==> config.mk <==
export PLATFORM = ihp-sg13g2
export DESIGN_NAME = mux2_arbiter_flat
export DESIGN_NICKNAME = d
export VERILOG_FILES = /design/src/rtl/mux2_arbiter_if.sv /design/src/rtl/mux2_arbiter.sv /design/src/flat_wrapper.sv
export SDC_FILE = /design/constraint.sdc
export NUM_CORES = 1
export LEC_CHECK = 0
export BUFFER_PORTS_ARGS = -buffer_cell sg13g2_buf_2
export CAP_MARGIN = 0
export CORE_AREA = 24 24 87 90
export DETAILED_ROUTE_END_ITERATION = 6
export DIE_AREA = 0 0 111 114
export HOLD_SLACK_MARGIN = 0.12
export PLACE_DENSITY = 0.51
export SLEW_MARGIN = 20
export SYNTH_ARGS = -nofsm -noshare
export SYNTH_HDL_FRONTEND = slang
export SYNTH_SLANG_ARGS = --single-unit
==> constraint.sdc <==
create_clock -name clk -period 1.6 [get_ports clk]
set_input_delay 0.32 -clock clk [delete_from_list [all_inputs] [get_ports clk]]
set_output_delay 0.32 -clock clk [all_outputs]
set_load 0.005 [all_outputs]
==> src/rtl/mux2_arbiter_if.sv <==
// Bundle for the two-requester mux arbiter: both request channels plus the
// single downstream valid/ready channel.
//   slave  : arbiter side (takes requests, drives acks, sel and output beat)
//   master : source/consumer side (drives requests, data and out_ready)
interface mux2_arbiter_if #(
  parameter int W = 8
);
  logic         req_a;
  logic [W-1:0] data_a;
  logic         ack_a;
  logic         req_b;
  logic [W-1:0] data_b;
  logic         ack_b;
  logic         sel;
  logic         out_valid;
  logic         out_ready;
  logic [W-1:0] out_data;

  modport slave (
    input  req_a, data_a, req_b, data_b, out_ready,
    output ack_a, ack_b, sel, out_valid, out_data
  );

  modport master (
    output req_a, data_a, req_b, data_b, out_ready,
    input  ack_a, ack_b, sel, out_valid, out_data
  );
endinterface

==> src/rtl/mux2_arbiter.sv <==
// Shares one 2:1 data mux between requesters A and B. Round-robin with a
// bounded burst allowance: the last winner may keep winning ties until it has
// BURST consecutive wins, then the other side gets the next tie.
//
// Ports:
//   clk   - clock, rising edge
//   rst_n - asynchronous active-low reset
//   bus   - mux2_arbiter_if.slave: req/data/ack per requester, registered
//           sel, out_valid/out_ready/out_data downstream channel
//
// state | meaning
// IDLE  | no beat presented; arbitrate between pending requests
// GNT_A | A's beat on out_data, waiting for out_ready (or A abort)
// GNT_B | B's beat on out_data, waiting for out_ready (or B abort)
module mux2_arbiter #(
  parameter int W     = 8,
  parameter int BURST = 2
) (
  input  logic          clk,
  input  logic          rst_n,
  mux2_arbiter_if.slave bus
);

  localparam int CW = (BURST < 1) ? 1 : $clog2(BURST + 1);
  localparam logic [CW-1:0] BURST_C = CW'(BURST);

  typedef enum logic [1:0] {IDLE, GNT_A, GNT_B} state_t;

  state_t         state_q, state_d;
  logic           sel_q, sel_d;
  logic           last_q, last_d;   // 0 = A, 1 = B
  logic [CW-1:0]  cnt_q, cnt_d;
  logic           win_any;
  logic           win_b;

  always_comb begin
    state_d = state_q;
    sel_d   = sel_q;
    last_d  = last_q;
    cnt_d   = cnt_q;
    win_any = bus.req_a | bus.req_b;
    win_b   = bus.req_b;
    // Tie: the last winner keeps the grant only while under its burst budget.
    if (bus.req_a && bus.req_b) begin
      win_b = (cnt_q < BURST_C) ? last_q : ~last_q;
    end

    case (state_q)
      IDLE: begin
        if (win_any) begin
          state_d = win_b ? GNT_B : GNT_A;
          sel_d   = win_b;
          if (win_b == last_q) begin
            cnt_d = (cnt_q == BURST_C) ? cnt_q : cnt_q + 1'b1;
          end else begin
            cnt_d  = CW'(1);
            last_d = win_b;
          end
        end
      end
      // Handshake or requester abort both return to IDLE; an abort leaves
      // last/cnt as they were set at grant time.
      GNT_A: if (bus.out_ready || !bus.req_a) state_d = IDLE;
      GNT_B: if (bus.out_ready || !bus.req_b) state_d = IDLE;
      default: state_d = IDLE;
    endcase
  end

  always_ff @(posedge clk or negedge rst_n) begin
    if (!rst_n) begin
      state_q <= IDLE;
      sel_q   <= 1'b0;
      last_q  <= 1'b1;      // "last = B" so the first tie goes to A
      cnt_q   <= BURST_C;
    end else begin
      state_q <= state_d;
      sel_q   <= sel_d;
      last_q  <= last_d;
      cnt_q   <= cnt_d;
    end
  end

  assign bus.out_valid = (state_q == GNT_A) | (state_q == GNT_B);
  assign bus.ack_a     = bus.out_valid & bus.out_ready & (state_q == GNT_A);
  assign bus.ack_b     = bus.out_valid & bus.out_ready & (state_q == GNT_B);
  assign bus.sel       = sel_q;
  assign bus.out_data  = sel_q ? bus.data_b : bus.data_a;

endmodule
==> src/flat_wrapper.sv <==
// flat-port wrapper written by rule: the top's interface ports become plain ports
module mux2_arbiter_flat 
#(
  parameter int W     = 8,
  parameter int BURST = 2
)
  (clk, rst_n, bus_req_a, bus_data_a, bus_req_b, bus_data_b, bus_out_ready, bus_ack_a, bus_ack_b, bus_sel, bus_out_valid, bus_out_data);
  mux2_arbiter_if #(.W(W)) bus_i ();
  input  logic clk;
  input  logic rst_n;
  input wire logic [$bits(bus_i.req_a)-1:0] bus_req_a;
  input wire logic [$bits(bus_i.data_a)-1:0] bus_data_a;
  input wire logic [$bits(bus_i.req_b)-1:0] bus_req_b;
  input wire logic [$bits(bus_i.data_b)-1:0] bus_data_b;
  input wire logic [$bits(bus_i.out_ready)-1:0] bus_out_ready;
  output wire logic [$bits(bus_i.ack_a)-1:0] bus_ack_a;
  output wire logic [$bits(bus_i.ack_b)-1:0] bus_ack_b;
  output wire logic [$bits(bus_i.sel)-1:0] bus_sel;
  output wire logic [$bits(bus_i.out_valid)-1:0] bus_out_valid;
  output wire logic [$bits(bus_i.out_data)-1:0] bus_out_data;
  assign bus_i.req_a = bus_req_a;
  assign bus_i.data_a = bus_data_a;
  assign bus_i.req_b = bus_req_b;
  assign bus_i.data_b = bus_data_b;
  assign bus_i.out_ready = bus_out_ready;
  assign bus_ack_a = bus_i.ack_a;
  assign bus_ack_b = bus_i.ack_b;
  assign bus_sel = bus_i.sel;
  assign bus_out_valid = bus_i.out_valid;
  assign bus_out_data = bus_i.out_data;
  mux2_arbiter #(.W(W), .BURST(BURST)) u_core (.clk(clk), .rst_n(rst_n), .bus(bus_i));
endmodule
==> impl_metrics.env <==
export IMPL_status="finished clean"
export IMPL_syn_inst=56
export IMPL_ctsResizeCount=0
export IMPL_cp_top_family="buffers and inverters"
export IMPL_grt_pass1_wl_um=3590
export IMPL_syn_nets=77
export IMPL_end_kind="primary output"
export IMPL_power_density_nw_per_um2=691
export IMPL_insertion_delay_ns=0.15
export IMPL_rsz0062_at_grt="no"
export IMPL_critPathLaunchType="flop"
export IMPL_finalInstanceArea_um2=1140
export IMPL_taps=0
export IMPL_cts_root_buffer="buf_2"
export IMPL_cts_tree="done"
export IMPL_die_y_um=114
export IMPL_postCtsSetupBuffers=0
export IMPL_drv_cap=0
export IMPL_final_common_cell="buf_2"
export IMPL_crit_type="reg2out"
export IMPL_initial_core_util_pct=21.9
export IMPL_yosys_warnings=1
export IMPL_clkSlewWorstSetupHoldPaths_ns=0.03
export IMPL_area_delta_synth_final_pct=37.8
export IMPL_vias=524
export IMPL_syn_avg_cell_area_um2=14.8
export IMPL_slowest_delay_ns=0.21
export IMPL_min_period_ns=1.16
export IMPL_boundaryPins=33
export IMPL_fin_worst_skew_ns=0.00676
export IMPL_synth_ff_latch_count=6
export IMPL_dieArea_um2=12700
export IMPL_cp_arrival_ns=0.84
export IMPL_yosysSeqAreaShare_pct=35.4
export IMPL_grt_ovfl_total=0
export IMPL_die_w_um=111
export IMPL_core_area_um2=3800
export IMPL_worstMarginPinSlew_ns=0.200
export IMPL_drv_fanout=0
export IMPL_yosysUniqueCellTypes=21
export IMPL_nNetsFinal=114
export IMPL_finalMaxSlewViolations=0
export IMPL_first_iter_violations=40
export IMPL_crit_path_top_delay_cell="mux2_1"
export IMPL_finalNonFillerCells=91
export IMPL_dp_cells=88
export IMPL_first_pass_iters=4
export IMPL_relSlewSlack_pct=92.0
export IMPL_dp_hpwl_um=2110
export IMPL_drive_above_1_share_pct=40.7
export IMPL_setup_tns_final_ns=0
export IMPL_grt_total_usage_pct=2.73
export IMPL_worstPathMaxFanout=8
export IMPL_grt_pass1_vias=495
export IMPL_via_per_inst=5.76
export IMPL_num_rows=16
export IMPL_setup_viol=0
export IMPL_total_power_mw=0.791
export IMPL_hold_viol=0
export IMPL_cts_hold_buffers=0
export IMPL_syn_area_um2=831
export IMPL_gp_congestion=0.599
export IMPL_antenna_left=0
export IMPL_worstHoldPathType="reg2reg"
export IMPL_ir_drop_mv=2.67
export IMPL_reg2reg_slack_ns=0.76
export IMPL_crit_chain="buf_1 > mux2_1 > buf_2"
export IMPL_cts_buffers=3
export IMPL_drt_wl_total_um=2390
export IMPL_cts_sinks=6
export IMPL_period_share_pct=72.7
export IMPL_crit_buf_inv=2
export IMPL_antenna_found_initial=0
export IMPL_wire_per_inst_um=26.2
export IMPL_placed_area_um2=1120
export IMPL_htree_levels=1
export IMPL_drc=0
export IMPL_final_cell_mix="buf_2 (35), mux2_1 (8), dfrbpq_1 (6)"
export IMPL_antenna_diode_count=0
export IMPL_cts_buffer_depth=2
export IMPL_port_buffers=32
export IMPL_nFillCells=259
export IMPL_fmax_mhz=860
export IMPL_grt_max_degree=9
export IMPL_critPathRequiredTime_ns=1.28
export IMPL_power_leakage_nw=173
## power breakdown
group | switching [mW] | internal [mW]
Clock | 0.0342 | 0.0368
Sequential | 0.0562 | 0.291
Combinational | 0.164 | 0.209
## synthesized netlist by cell type
| library cell | count | share of area [%] |
|---|---|---|
| nor3_1 | 2 | 2.2 |
| nand2b_1 | 2 | 2.2 |
| o21ai_1 | 5 | 5.5 |
| nand2_1 | 2 | 1.7 |
| and2_1 | 3 | 3.3 |
| nand3_1 | 4 | 4.4 |
| mux2_1 | 8 | 17 |
| xor2_1 | 1 | 1.7 |
| buf_2 | 2 | 2.2 |
| a21o_1 | 2 | 3.1 |
| a22oi_1 | 1 | 1.3 |
| nand4_1 | 1 | 1.3 |
| xnor2_1 | 1 | 1.7 |
| dfrbpq_1 | 6 | 35 |
| nor2_1 | 4 | 3.5 |
| nor2b_1 | 1 | 1.1 |
| a21oi_1 | 3 | 3.3 |
| and2_2 | 1 | 1.3 |
| nor2_2 | 1 | 1.3 |
| a221oi_1 | 2 | 3.5 |
| inv_1 | 4 | 2.6 |
## stage by stage
stage | utilization (%) | hold WS (ns) | worst slack [ns]
2_1_floorplan | - | 0.297 | 0.790
3_3_place_gp | 29.4 | 0.295 | 0.609
3_5_place_dp | 29.4 | 0.295 | 0.582
4_1_cts | 30.1 | 0.311 | 0.416
5_1_grt | 30.1 | 0.327 | 0.361
6_report | 30.1 | 0.306 | 0.437
## state kept, by name, summed over array words and instances, names as in the netlist
register        count
u_core.last_q       1
u_core.cnt_q        2
u_core.bus.sel      1
u_core.state_q      2
## final cells by class
class,count,area [um^2],share of cell area [%]
timing repair buffer,34,305,26.6
multi-input combinational,44,497,43.4
sequential,6,294,25.7
inverter,4,21.8,1.90
clock buffer,3,27.2,2.38
## per-layer routing
metal	global-route usage, %	up-vias	wire, um
Metal5	0	-	0
Metal3	5.14	10	1390
Metal4	0	0	30
Metal2	5.82	239	965
Metal1	-	275	-
## kinds of logic after synthesis
family,count (synthesis),synth area share (%)
AOI/OAI and AO/OA,13,16.6
xor gates and xnor gates,2,3.49
buffers and inverters,6,4.80
DFF,6,35.4
muxes,8,17.5
and+or+nand+nor,21,22.3
## worst paths after layout
| check | from | endpoint | cells after the start |
|---|---|---|---|
| worst max register to register | u_core.state_q[1] | u_core.cnt_q[1] | 4 |
| worst max-delay path | u_core.bus.sel | bus_out_data[6] | 3 |
| max in group asynchronous | rst_n | u_core.state_q[1] | 1 |
| worst min register to register | u_core.bus.sel | u_core.bus.sel | 2 |
| worst min-delay path | u_core.bus.sel | u_core.bus.sel | 2 |
| min in group asynchronous | rst_n | u_core.cnt_q[0] | 1 |
## tightest hold or removal path, delay by kind of cell (launching register included)
| family | cells | cell delay [ns] |
|---|---|---|
| compound gates | 2 | 0.08 |
| flops | 1 | 0.19 |
No activity file was read; power rests on OpenSTA's default activity.
